[src/rtl/mcaster_buf.sv]
// Column multicaster: filters three tagged bus channels by column ID or broadcast,
// buffers matching beats in per-channel FWFT FIFOs toward the PE, and counts drops.
module mcaster_buf #(
  parameter int unsigned DATA_WIDTH = 16,
  parameter int unsigned NUM_COL    = 4,
  parameter int unsigned FIFO_DEPTH = 4,
  parameter int unsigned BCAST_EN   = 1,
  localparam int unsigned ID_W      = (NUM_COL > 1) ? $clog2(NUM_COL) : 1,
  localparam int unsigned TAG_W     = ID_W + 1,
  localparam int unsigned PSUM_W    = 2 * DATA_WIDTH
) (
  input  logic                  clk,
  input  logic                  rst,
  input  logic                  id_we,
  input  logic [ID_W-1:0]       id_wdata,
  output logic [ID_W-1:0]       id,
  input  logic [TAG_W-1:0]      ifmap_tag_i,
  input  logic [DATA_WIDTH-1:0] ifmap_data_i,
  input  logic                  ifmap_valid_i,
  output logic                  ifmap_ready_o,
  output logic [DATA_WIDTH-1:0] ifmap_data_o,
  output logic                  ifmap_valid_o,
  input  logic                  ifmap_ready_i,
  input  logic [TAG_W-1:0]      fltr_tag_i,
  input  logic [DATA_WIDTH-1:0] fltr_data_i,
  input  logic                  fltr_valid_i,
  output logic                  fltr_ready_o,
  output logic [DATA_WIDTH-1:0] fltr_data_o,
  output logic                  fltr_valid_o,
  input  logic                  fltr_ready_i,
  input  logic [TAG_W-1:0]      psum_tag_i,
  input  logic [PSUM_W-1:0]     psum_data_i,
  input  logic                  psum_valid_i,
  output logic                  psum_ready_o,
  output logic [PSUM_W-1:0]     psum_data_o,
  output logic                  psum_valid_o,
  input  logic                  psum_ready_i,
  output logic                  pe_en,
  output logic [7:0]            drop_cnt
);

  localparam int unsigned NCH   = 3;
  localparam int unsigned PTR_W = (FIFO_DEPTH > 1) ? $clog2(FIFO_DEPTH) : 1;
  localparam int unsigned CNT_W = PTR_W + 1;

  logic [ID_W-1:0]  id_q;
  logic [7:0]       drop_q;
  logic             pe_en_q;
  logic [TAG_W-1:0] ch_tag     [NCH];
  logic             ch_valid_i [NCH];
  logic             ch_ready_i [NCH];
  logic             ch_drop    [NCH];
  logic             ch_vld_nxt [NCH];
  logic [1:0]       drop_add;
  logic [8:0]       drop_sum;

  assign ch_tag[0]     = ifmap_tag_i;
  assign ch_tag[1]     = fltr_tag_i;
  assign ch_tag[2]     = psum_tag_i;
  assign ch_valid_i[0] = ifmap_valid_i;
  assign ch_valid_i[1] = fltr_valid_i;
  assign ch_valid_i[2] = psum_valid_i;
  assign ch_ready_i[0] = ifmap_ready_i;
  assign ch_ready_i[1] = fltr_ready_i;
  assign ch_ready_i[2] = psum_ready_i;

  for (genvar c = 0; c < NCH; c++) begin : g_ch
    localparam int unsigned W = (c == 2) ? PSUM_W : DATA_WIDTH;

    logic [W-1:0]     wdata;
    logic [W-1:0]     head_q;
    logic [W-1:0]     head_nxt;
    logic [W-1:0]     mem [FIFO_DEPTH];
    logic [PTR_W-1:0] wr_ptr_q;
    logic [PTR_W-1:0] rd_ptr_q;
    logic [PTR_W-1:0] rd_ptr_inc;
    logic [CNT_W-1:0] count_q;
    logic [CNT_W-1:0] count_nxt;
    logic             ready_q;
    logic             valid_q;
    logic             match;
    logic             xfer;
    logic             push;
    logic             pop;

    if (c == 0) begin : g_ifmap
      assign wdata = ifmap_data_i;
    end else if (c == 1) begin : g_fltr
      assign wdata = fltr_data_i;
    end else begin : g_psum
      assign wdata = psum_data_i;
    end

    // Foreign tags are still consumed whenever the FIFO has room, so the bus never stalls on them.
    assign match = ((ch_tag[c][ID_W-1:0] == id_q) && !ch_tag[c][ID_W]) ||
                   ((BCAST_EN != 0) && ch_tag[c][ID_W]);
    assign xfer        = ch_valid_i[c] && ready_q;
    assign push        = xfer && match;
    assign ch_drop[c]  = xfer && !match;
    assign pop         = valid_q && ch_ready_i[c];
    assign rd_ptr_inc  = rd_ptr_q + PTR_W'(1);
    assign ch_vld_nxt[c] = (count_nxt != '0);

    // Head register holds the next output word so data_o comes straight from a flop.
    always_comb begin
      count_nxt = count_q;
      head_nxt  = head_q;
      if (push && !pop) begin
        count_nxt = count_q + CNT_W'(1);
      end else if (pop && !push) begin
        count_nxt = count_q - CNT_W'(1);
      end
      if (push && ((count_q == '0) || ((count_q == CNT_W'(1)) && pop))) begin
        head_nxt = wdata;
      end else if (pop) begin
        head_nxt = mem[rd_ptr_inc];
      end
    end

    always_ff @(posedge clk) begin
      if (rst) begin
        wr_ptr_q <= '0;
        rd_ptr_q <= '0;
        count_q  <= '0;
        head_q   <= '0;
        valid_q  <= 1'b0;
        ready_q  <= 1'b0;
      end else begin
        if (push) begin
          mem[wr_ptr_q] <= wdata;
          wr_ptr_q      <= wr_ptr_q + PTR_W'(1);
        end
        if (pop) begin
          rd_ptr_q <= rd_ptr_inc;
        end
        count_q <= count_nxt;
        head_q  <= head_nxt;
        valid_q <= (count_nxt != '0);
        ready_q <= (count_nxt != CNT_W'(FIFO_DEPTH));
      end
    end
  end

  assign drop_add = 2'(ch_drop[0]) + 2'(ch_drop[1]) + 2'(ch_drop[2]);
  assign drop_sum = 9'(drop_q) + 9'(drop_add);

  always_ff @(posedge clk) begin
    if (rst) begin
      id_q    <= '0;
      drop_q  <= '0;
      pe_en_q <= 1'b0;
    end else begin
      if (id_we) begin
        id_q <= id_wdata;
      end
      drop_q  <= drop_sum[8] ? 8'hFF : drop_sum[7:0];
      pe_en_q <= ch_vld_nxt[0] || ch_vld_nxt[1] || ch_vld_nxt[2];
    end
  end

  assign id            = id_q;
  assign drop_cnt      = drop_q;
  assign pe_en         = pe_en_q;
  assign ifmap_ready_o = g_ch[0].ready_q;
  assign ifmap_valid_o = g_ch[0].valid_q;
  assign ifmap_data_o  = g_ch[0].head_q;
  assign fltr_ready_o  = g_ch[1].ready_q;
  assign fltr_valid_o  = g_ch[1].valid_q;
  assign fltr_data_o   = g_ch[1].head_q;
  assign psum_ready_o  = g_ch[2].ready_q;
  assign psum_valid_o  = g_ch[2].valid_q;
  assign psum_data_o   = g_ch[2].head_q;

endmodule
[config.mk]
export PLATFORM = asap7
export DESIGN_NAME = mcaster_buf
export DESIGN_NICKNAME = d
export VERILOG_FILES = /design/src/rtl/mcaster_buf.sv
export SDC_FILE = /design/constraint.sdc
export NUM_CORES = 1
export LEC_CHECK = 0
export BUFFER_PORTS_ARGS = -buffer_cell BUFx2_ASAP7_75t_R
export CORE_MARGIN = 1.2
export CORE_UTILIZATION = 35
export CORNER = TC
export CTS_CLUSTER_SIZE = 8
export DETAILED_ROUTE_END_ITERATION = 10
export SYNTH_ARGS = -nofsm -noshare
export SYNTH_HDL_FRONTEND = slang
export SYNTH_SLANG_ARGS = --single-unit
[constraint.sdc]
# times in ps, capacitances in fF
create_clock -name clk -period 500 [get_ports clk]
set_input_delay 25 -clock clk [delete_from_list [all_inputs] [get_ports clk]]
set_output_delay 25 -clock clk [all_outputs]
set_load 1 [all_outputs]
== Word level (Yosys, flattened, before mapping) ==
Memory sizes are Yosys's and may differ from the RTL's.
Cells that the tools add are included.

* Add/subtract/negate cells: 15
* Equality and inequality tests: 9
* Multiplexer cells: 22
* Reductions and logical operators: 56

{| class="wikitable"
|+ Operator list
! operator !! number
|-
| $mux W16 || 4
|-
| $mux W32 || 2
|-
| $logic_and A1 B1 Y1 || 27
|-
| $mux W3 || 6
|-
| $add A2 B1 Y2 const B || 6
|-
| $logic_not A1 Y1 || 12
|-
| $add A3 B1 Y3 const B || 3
|-
| $add A8 B2 Y9 || 1
|-
| $eq A3 B1 Y1 const B || 3
|-
| $logic_not A3 Y1 || 3
|-
| $mux W1 || 9
|-
| $ne A3 B3 Y1 const B || 3
|-
| $reduce_bool A3 Y1 || 3
|-
| $sub A3 B1 Y3 const B || 3
|-
| $logic_or A1 B1 Y1 || 8
|-
| $mux W8 || 1
|-
| $eq A2 B2 Y1 || 3
|-
| $reduce_bool A2 Y1 || 3
|-
| $add A1 B1 Y2 || 1
|-
| $add A2 B1 Y2 || 1
|}

* Register bits after elaboration: 102
* Bits in writable memories: 256
* Output and inout port bits: 81
* Memories: 3

{| class="wikitable"
|+ Memories
! name !! depth !! bits a word !! rd ports !! clocked after memory_dff !! write ports !! RTL line !! text
|-
| g_ch[2].mem || 4 || 32 || 1 || 0 || 1 || 73 || <nowiki>logic [W-1:0] mem [FIFO_DEPTH];</nowiki>
|-
| g_ch[0].mem || 4 || 16 || 1 || 0 || 1 || 73 ||
|-
| g_ch[1].mem || 4 || 16 || 1 || 0 || 1 || 73 ||
|}

== Depth between registers and ports, before layout ==
Gate-level depths: netlist of run 1.

* Word-level depth: 11
* Mapped depth: 12
* Gate-level depth less buffers: 11

== Least setup slack after synthesis of run 1 ==
No wires, ideal clock.

* Path type: flip-flop to flip-flop
* Start: register id_q[1] (netlist: id[1])
* End: register drop_q[1] (netlist: drop_cnt[1])
* Setup time: 21.5 ps
* Arrival time: 445.8 ps
* Setup slack: 32.7 ps
* Stages on the path, launching flop included: 13
* Path buffers: 1
* Cells stage by stage: DFFHQNx1 > XOR2x1 > AOI21x1 > NAND2x1 > FAx1 > NAND2x1 > FAx1 > INVx1 > OR3x1 > OR3x1 > OR3x1 > BUFx2 > AOI21x1

* Longest elaborated chain between the ends: 9
* Elaborated cells between the ends (all ways): 19
* Classes of those cells: add/sub (3); eq/ne (3); mux (1); reduce/logical (12)

{| class="wikitable"
|+ RTL lines
! element !! RTL line !! text
|-
| from (decl) || 46 || <nowiki>logic [ID_W-1:0] id_q;</nowiki>
|-
| from (signal assigned) || 154 || <nowiki>id_q <= id_wdata;</nowiki>
|-
| $eq A2 B2 Y1 || 95 || <nowiki>assign match = ((ch_tag[c][ID_W-1:0] == id_q) && !ch_tag[c][ID_W]) ||</nowiki>
|-
| $logic_and A1 B1 Y1 || 95 ||
|-
| $logic_or A1 B1 Y1 || 95 ||
|-
| $logic_not A1 Y1 || 99 || <nowiki>assign ch_drop[c] = xfer && !match;</nowiki>
|-
| $logic_and A1 B1 Y1 || 99 ||
|-
| $add A1 B1 Y2 || 144 || <nowiki>assign drop_add = 2'(ch_drop[0]) + 2'(ch_drop[1]) + 2'(ch_drop[2]);</nowiki>
|-
| $add A2 B1 Y2 (*) || 144 ||
|-
| $add A8 B2 Y9 (*) || 145 || <nowiki>assign drop_sum = 9'(drop_q) + 9'(drop_add);</nowiki>
|-
| $mux W8 (*) || 156 || <nowiki>drop_q <= drop_sum[8] ? 8'hFF : drop_sum[7:0];</nowiki>
|-
| to (signal assigned) || 156 ||
|-
| to (decl) || 47 || <nowiki>logic [7:0] drop_q;</nowiki>
|}

Every way passes the cells marked *; elsewhere a longest branch is shown, timed or not.
A chain may end at the register's enable or synchronous reset.

== Worst setup path in the final report of run 1 ==
Same ends and word-level chain as after synthesis.

==> flow_metrics.tcl, run 1 <==
set metrics [dict create \
    outcome "complete, no violations" \
    die-area_um2 841 \
    drc 0 \
    total_power_uw 3050 \
    yosysWarnings 1 \
    start_kind "flip-flop" \
    rows 97 \
    clk_latency_ps 102 \
    crit_arrival_ps 559 \
    power_frac_clock_pct 36.7 \
    synth_area_leaders "DFFHQNx1 (42%), OA211x2 (9.8%), NAND2x1 (9.8%)" \
    num_vias 18300 \
    cp_data_required_time_ps 578 \
    gr-total-overflow 0 \
    grt_first_pass_wirelength_um 8770 \
    hold_path_depth 5 \
    r2r_start "id[1]" \
    drt_wl_total_um 5670 \
    report.final.slew_viol_count 0 \
    ir_drop_v 0.00440 \
    synth.top_cells.by_count "DFFHQNx1 (358), NAND2x1 (278), INVx1 (242), OA211x2 (209), OA21x2 (205)" \
    slew_headroom_pct 23.9 \
    yosysSeqAreaShare_pct 42.1 \
    tightest_slew_ps 244 \
    power.share.switching_pct 26.1 \
    final.min_clock_period_ps 481 \
    grt_setup_unrepaired "false" \
    cts.sinks 358 \
    num_antenna_cells 0 \
    hold_end "g_ch[0].mem[3][5]" \
    path_cells "XOR2x1, AOI21x1, NAND2x1, FAx1, NAND2x1, FAx1, INVx1, OR3x1, OR3x1, OR3x2, AOI21x1" \
    first_pass_iters 5 \
    min-delay-start "ifmap_data_i[5]" \
    final_antenna_net_count 0 \
    fmax_mhz 2080 \
    final_util_pct 43.2 \
    seq_power_share_pct 40.3 \
    hold_path.class "in -> reg" \
    grt_pass1_vias 17100 \
    synth-async-reset-ratio_pct 0 \
    setup.worst_path.class "reg -> reg" \
    dp.cells 2253 \
    start_util_pct 35.7 \
    timing.final.crit_share_pct 96.2 \
    ys_ff_latch 358 \
    power_frac_comb_pct 23.0 \
    wl_m3_um 2660 \
    cts_tree "done" \
    synthesis.nets 2042 \
    synth_ff_type "DFFHQNx1" \
    synthMostInstantiatedCell "DFFHQNx1" \
    drive_above_1_share_pct 47.1 \
    synth_area_leader_cell "DFFHQNx1" \
    finalHoldViolCount 0 \
    placed_area_um2 258 \
    power_density_mw_per_mm2 10200 \
    core_um2 694 \
    wl_m2_um 2360 \
    area_delta_synth_final_pct 21.0 \
    final_nets 2458 \
    grt_usage_pct 8.00 \
    r2r.worst_path.cells 11 \
    critPathSlowestCell "DFFHQNx1" \
    drt-initial-drc-count 305 \
    die_h_um 29.0 \
    wire_per_inst_um 2.14 \
    wl_m4_um 424 \
    path_clk_slew_ps 12 \
    yosys.area.top_type_share_pct 42.1 \
    cap_violations 0 \
    pin_count 165 \
    cts-htree-levels 2 \
    cts.path.max_buffers 3 \
    crit_family "simple AND/OR/NAND/NOR gates" \
    netlist_instances 1956 \
    hpwl_um 3360 \
    final_area_um2 300 \
    reg2reg_slack_ps 19 \
    instances_no_fill 2649 \
    p_switching_uw 795 \
    finalSetupViolations 0 \
    totalNegativeSetupSlack_ps 0 \
    critical_path_buf_inv_count 1 \
    cp_max_fo 6 \
    place.gp.congestion 0.532 \
    numCtsBuffers 50 \
    syn_area_per_cell_um2 0.127 \
    io_buffers 164 \
    syn_area_um2 248 \
    fp.dieW_um 29.0 \
    r2r-end "drop_cnt[1]" \
    synth.distinct_cells 35 \
    setup.worst_path.end_class "flip-flop" \
    via_per_inst 6.89 \
    internal_power_uw 2250 \
    postCtsSetupBuffers 0 \
    clock-root-buffer "BUFx8" \
    cp_slowest_stage_delay_ps 73 \
    power.leakage_uw 0.289 \
    skew_ps 12.0 \
    grt_max_degree 67 \
]
## worst min-delay path, cell delays in order
cell    delay [ps]
BUFx2           15
BUFx2           17
BUFx2           17
BUFx2           22
OA21x2          24
## flip-flops by register name (all words and copies together), names as in the netlist
register / cells
drop_cnt: 8
fltr_data_o: 16
fltr_ready_o: 1
fltr_valid_o: 1
g_ch.count_q: 9
g_ch.mem: 256
g_ch.rd_ptr_q: 6
g_ch.wr_ptr_q: 6
id: 2
ifmap_data_o: 16
ifmap_ready_o: 1
ifmap_valid_o: 1
pe_en: 1
psum_data_o: 32
psum_ready_o: 1
psum_valid_o: 1
## kinds of logic (layout without fill, tap and decap cells)
kind of cell,count (synthesis),after routing,synth area share [%]
AND/OR/NAND/NOR,616,616,22.6
buffers and inverters,382,832,9.04
XOR/XNOR,18,18,1.18
AO/OA/AOI/OAI,580,580,24.9
flip-flops,358,358,42.1
adder cells (fa/ha/maj),2,2,0.165
## power groups by stage
stage	Combinational [uW]	Sequential, uW	Clock, uW
2_1_floorplan	543	1230	0
3_3_place_gp	613	1250	0
3_5_place_dp	618	1250	0
4_1_cts	699	1230	1130
5_1_grt	739	1240	1170
6_report	699	1230	1120
## what timing repair did
action	CTS	global route
endpoints found under the hold margin	342	6
setup endpoints to repair	0	6
resized for setup	0	1
hold buffers	307	3
## worst max-delay path by stage
stage                     startpoint  slack, ps  cells after the start           to
final                          id[1]         19                     11  drop_cnt[1]
after floorplan                id[1]         33                     12  drop_cnt[1]
after CTS                      id[1]         13                     11  drop_cnt[1]
after detailed placement       id[1]         24                     11  drop_cnt[1]
after global routing           id[1]          3                     11  drop_cnt[1]
after global placement         id[1]         32                     11  drop_cnt[1]
## through the flow
| step | worst slack (ps) | hold slack, ps |
|---|---|---|
| 6_report | 19.2 | 5.63 |
| 5_1_grt | 3.34 | 0.701 |
| 4_1_cts | 13.3 | 0.181 |
| 3_5_place_dp | 24.4 | 56.8 |
| 3_3_place_gp | 31.6 | 56.6 |
| 2_1_floorplan | 32.7 | 33.2 |
## cells in the final DEF (no fill, tap or decap), types with 3 or more instances in the layout
cell type / n
BUFx2: 506
DFFHQNx1: 355
NAND2x1: 278
INVx1: 241
OA211x2: 209
OA21x2: 205
AO21x1: 134
NOR2x1: 129
AND2x2: 83
OR3x1: 66
BUFx16f: 45
BUFx3: 24
AOI21x1: 16
AND3x1: 16
XNOR2x2: 11
OR5x1: 10
OR3x4: 10
BUFx6f: 6
XOR2x2: 5
AND5x1: 5
NOR3x1: 5
OAI21x1: 5
AO211x2: 5
BUFx8: 5
AND4x1: 4
AND5x2: 3
## metal layers
metal	vias up	track usage, %	share of wire (%)
M7	-	0	0
M6	0	0	0
M5	0	2.25	3.8
M4	185	1.84	7.5
M3	790	15.9	47
M2	9966	19.0	42
M1	7316	-	-
## cell type report
class	instances	area, um2
well taps	243	7.09
repair buffers	504	37.5
fillers	3326	395
clock inverters	3	1.31
flip-flops and latches	358	104
multi-input cells	1216	121
inverters	242	10.6
clock buffers	83	17.8
(Power assumes the default switching activity.)
==> run 2: changes to the inputs <==
--- a/config.mk
+++ b/config.mk
@@ -6,11 +6,15 @@
 export NUM_CORES = 1
 export LEC_CHECK = 0
 export BUFFER_PORTS_ARGS = -buffer_cell BUFx2_ASAP7_75t_R
+export CELL_PAD_IN_SITES_DETAIL_PLACEMENT = 0
+export CELL_PAD_IN_SITES_GLOBAL_PLACEMENT = 1
+export CORE_ASPECT_RATIO = 1.2
 export CORE_MARGIN = 1.2
 export CORE_UTILIZATION = 35
 export CORNER = TC
 export CTS_CLUSTER_SIZE = 8
 export DETAILED_ROUTE_END_ITERATION = 10
+export PLACE_DENSITY_LB_ADDON = 0.1
 export SYNTH_ARGS = -nofsm -noshare
 export SYNTH_HDL_FRONTEND = slang
 export SYNTH_SLANG_ARGS = --single-unit
==> run 2 against run 1 <==
  * Sequential power about the same
  * Setup slack improved by 2.5 ps
  * Die area is essentially flat
  * Largest power group unchanged
  * Combinational power down 1%
  * Wire length up 4.2%
  * First-iteration DRC count is 13% higher
==> flow_metrics.tcl, run 2 (same netlist as run 1, synthesis figures left out) <==
set metrics [dict create \
    skew_ps 10.1 \
    wire_per_inst_um 2.27 \
    fillers 3528 \
    outcome "complete, no violations" \
    cts-htree-levels 2 \
    gr-total-overflow 0 \
    report.final.slew_viol_count 0 \
    grt_max_degree 65 \
    numCtsBuffers 50 \
    slew_headroom_pct 45.0 \
    fmax_mhz 2090 \
    ir_drop_v 0.00336 \
    cts.path.max_buffers 3 \
    start_kind "flip-flop" \
    drive_above_1_share_pct 46.8 \
    setup.worst_path.end_class "flip-flop" \
    core_um2 700 \
    hold_path_depth 5 \
    totalNegativeSetupSlack_ps 0 \
    grtUsagem4_pct 2.02 \
    clk_latency_ps 100 \
    r2r_start "id[1]" \
    cp-startpoint "id[1]" \
    hpwl_um 3430 \
    reg2reg_slack_ps 22 \
    num_antenna_cells 0 \
    path_cells "XOR2x2, AOI21x1, NAND2x1, FAx1, NAND2x1, FAx1, INVx1, OR3x1, OR3x1, OR3x2, AOI21x1" \
    cp_slowest_stage_delay_ps 73 \
    die-area_um2 842 \
    crit_arrival_ps 555 \
    area_delta_synth_final_pct 20.0 \
    pin_count 165 \
    grtUsagem2_pct 19.1 \
    drt-initial-drc-count 346 \
    mostFrequentLayoutCells "BUFx2 (489), DFFHQNx1 (354), NAND2x1 (278)" \
    first_pass_iters 4 \
    via_per_inst 6.87 \
    r2r.worst_path.cells 11 \
    hold_path.class "in -> reg" \
    die_h_um 31.5 \
    wl_m3_um 2870 \
    final_antenna_net_count 0 \
    finalSetupViolations 0 \
    start_util_pct 35.4 \
    grt_first_pass_wirelength_um 8990 \
    final_common_cell "BUFx2" \
    cp_num_cells 11 \
    final_util_pct 42.4 \
    use_m3_pct 17.2 \
    num_vias 17900 \
    top_register "g_ch.mem" \
    clock-root-buffer "BUFx8" \
    finalHoldViolCount 0 \
    drt_wl_total_um 5900 \
    critPathSlowestCell "DFFHQNx2" \
    tightest_slew_ps 176 \
    cap_violations 0 \
    setup.worst_path.class "reg -> reg" \
    drc 0 \
    cts.sinks 358 \
    grt_setup_unrepaired "false" \
    cp_max_fo 7 \
    place.gp.congestion 0.527 \
    path_clk_slew_ps 11 \
    cts_tree "done" \
    grt_pass1_vias 16800 \
    busiest_layer "M2" \
    rows 107 \
    power.leakage_uw 0.289 \
    io_buffers 164 \
    power_density_mw_per_mm2 10200 \
    wl_m4_um 363 \
    fp.dieW_um 26.7 \
    final_nets 2442 \
    timing.final.crit_share_pct 95.7 \
    wl_m2_um 2460 \
    crit_family "simple AND/OR/NAND/NOR gates" \
    grt_usage_pct 8.33 \
    cp_data_required_time_ps 577 \
    critical_path_buf_inv_count 1 \
    final.min_clock_period_ps 478 \
    endpoint "drop_cnt[1]" \
    largest_reg_flops 256 \
    r2r-end "drop_cnt[1]" \
]
-- run 2: cell count changes in the layout (fill, tap and decap cells not counted), sizes merged --
| cell | previous run | this run |
|---|---|---|
| BUF | 587 | 570 |
| INV | 242 | 244 |
| CKINVDC | 3 | 1 |
-- run 2: metrics by stage --
stage               hold WS (ps)  area (um2)  setup WS [ps]  cells  power (uW)
CTS                       0.0302         297           6.72   2602        3050
detailed placement          57.3         257           12.5   2223        1870
floorplan                   33.2         248           32.7   1956        1770
finish                      6.84         297           21.7   2603        3030
global placement            56.9         257           15.0   2223        1870
global route               0.571         297          0.892   2603        3140
-- run 2: worst reg2reg max path, stage delays in order, from the launching register on --
cell	delay, ps
DFFHQNx2	73
XOR2x2	44
AOI21x1	23
NAND2x1	28
FAx1	60
NAND2x1	20
FAx1	36
INVx1	14
OR3x1	44
OR3x1	42
OR3x2	53
AOI21x1	19
-- run 2: final cells by class --
type                    instances  area (um2)  area share [%]
well taps                     214        6.24            2.10
inverters                     242        10.6            3.57
multi-input cells            1216         121            40.7
clock buffers                  82        17.7            5.95
flip-flops and latches        358         104            35.1
clock inverters                 3       0.671           0.226
repair buffers                488        36.6            12.3
-- run 2: per-layer routing --
| metal | vias up | share of wire [%] |
|---|---|---|
| M6 | 0 | 0 |
| M1 | 7282 | - |
| M5 | 0 | 3.5 |
| M7 | - | 0 |
| M3 | 620 | 49 |
| M4 | 166 | 6.2 |
| M2 | 9805 | 42 |
-- run 2: worst min-delay path by stage --
stage	slack, ps	start	to
after global routing	0.6	psum_data_i[9]	g_ch[2].mem[1][9]
after floorplan	33	psum_data_i[23]	g_ch[2].mem[1][23]
after CTS	0.03	ifmap_data_i[1]	g_ch[0].mem[0][1]
after detailed placement	57	drop_cnt[7]	drop_cnt[7]
after global placement	57	drop_cnt[7]	drop_cnt[7]
final	7	psum_data_i[5]	g_ch[2].mem[0][5]
-- run 2: power by group --
group | leakage, uW | switching (uW) | internal (uW)
combinational | 0.182 | 280 | 411
sequential | 0.0794 | 116 | 1120
clock | 0.0272 | 392 | 715
total | 0.289 | 789 | 2240
-- run 2: timing repair --
item | in CTS | in global routing
hold endpoints to repair | 344 | 0
gates resized for setup | 0 | 2
hold buffers | 294 | 0
setup buffers | 0 | 1
setup endpoints to repair | 0 | 6
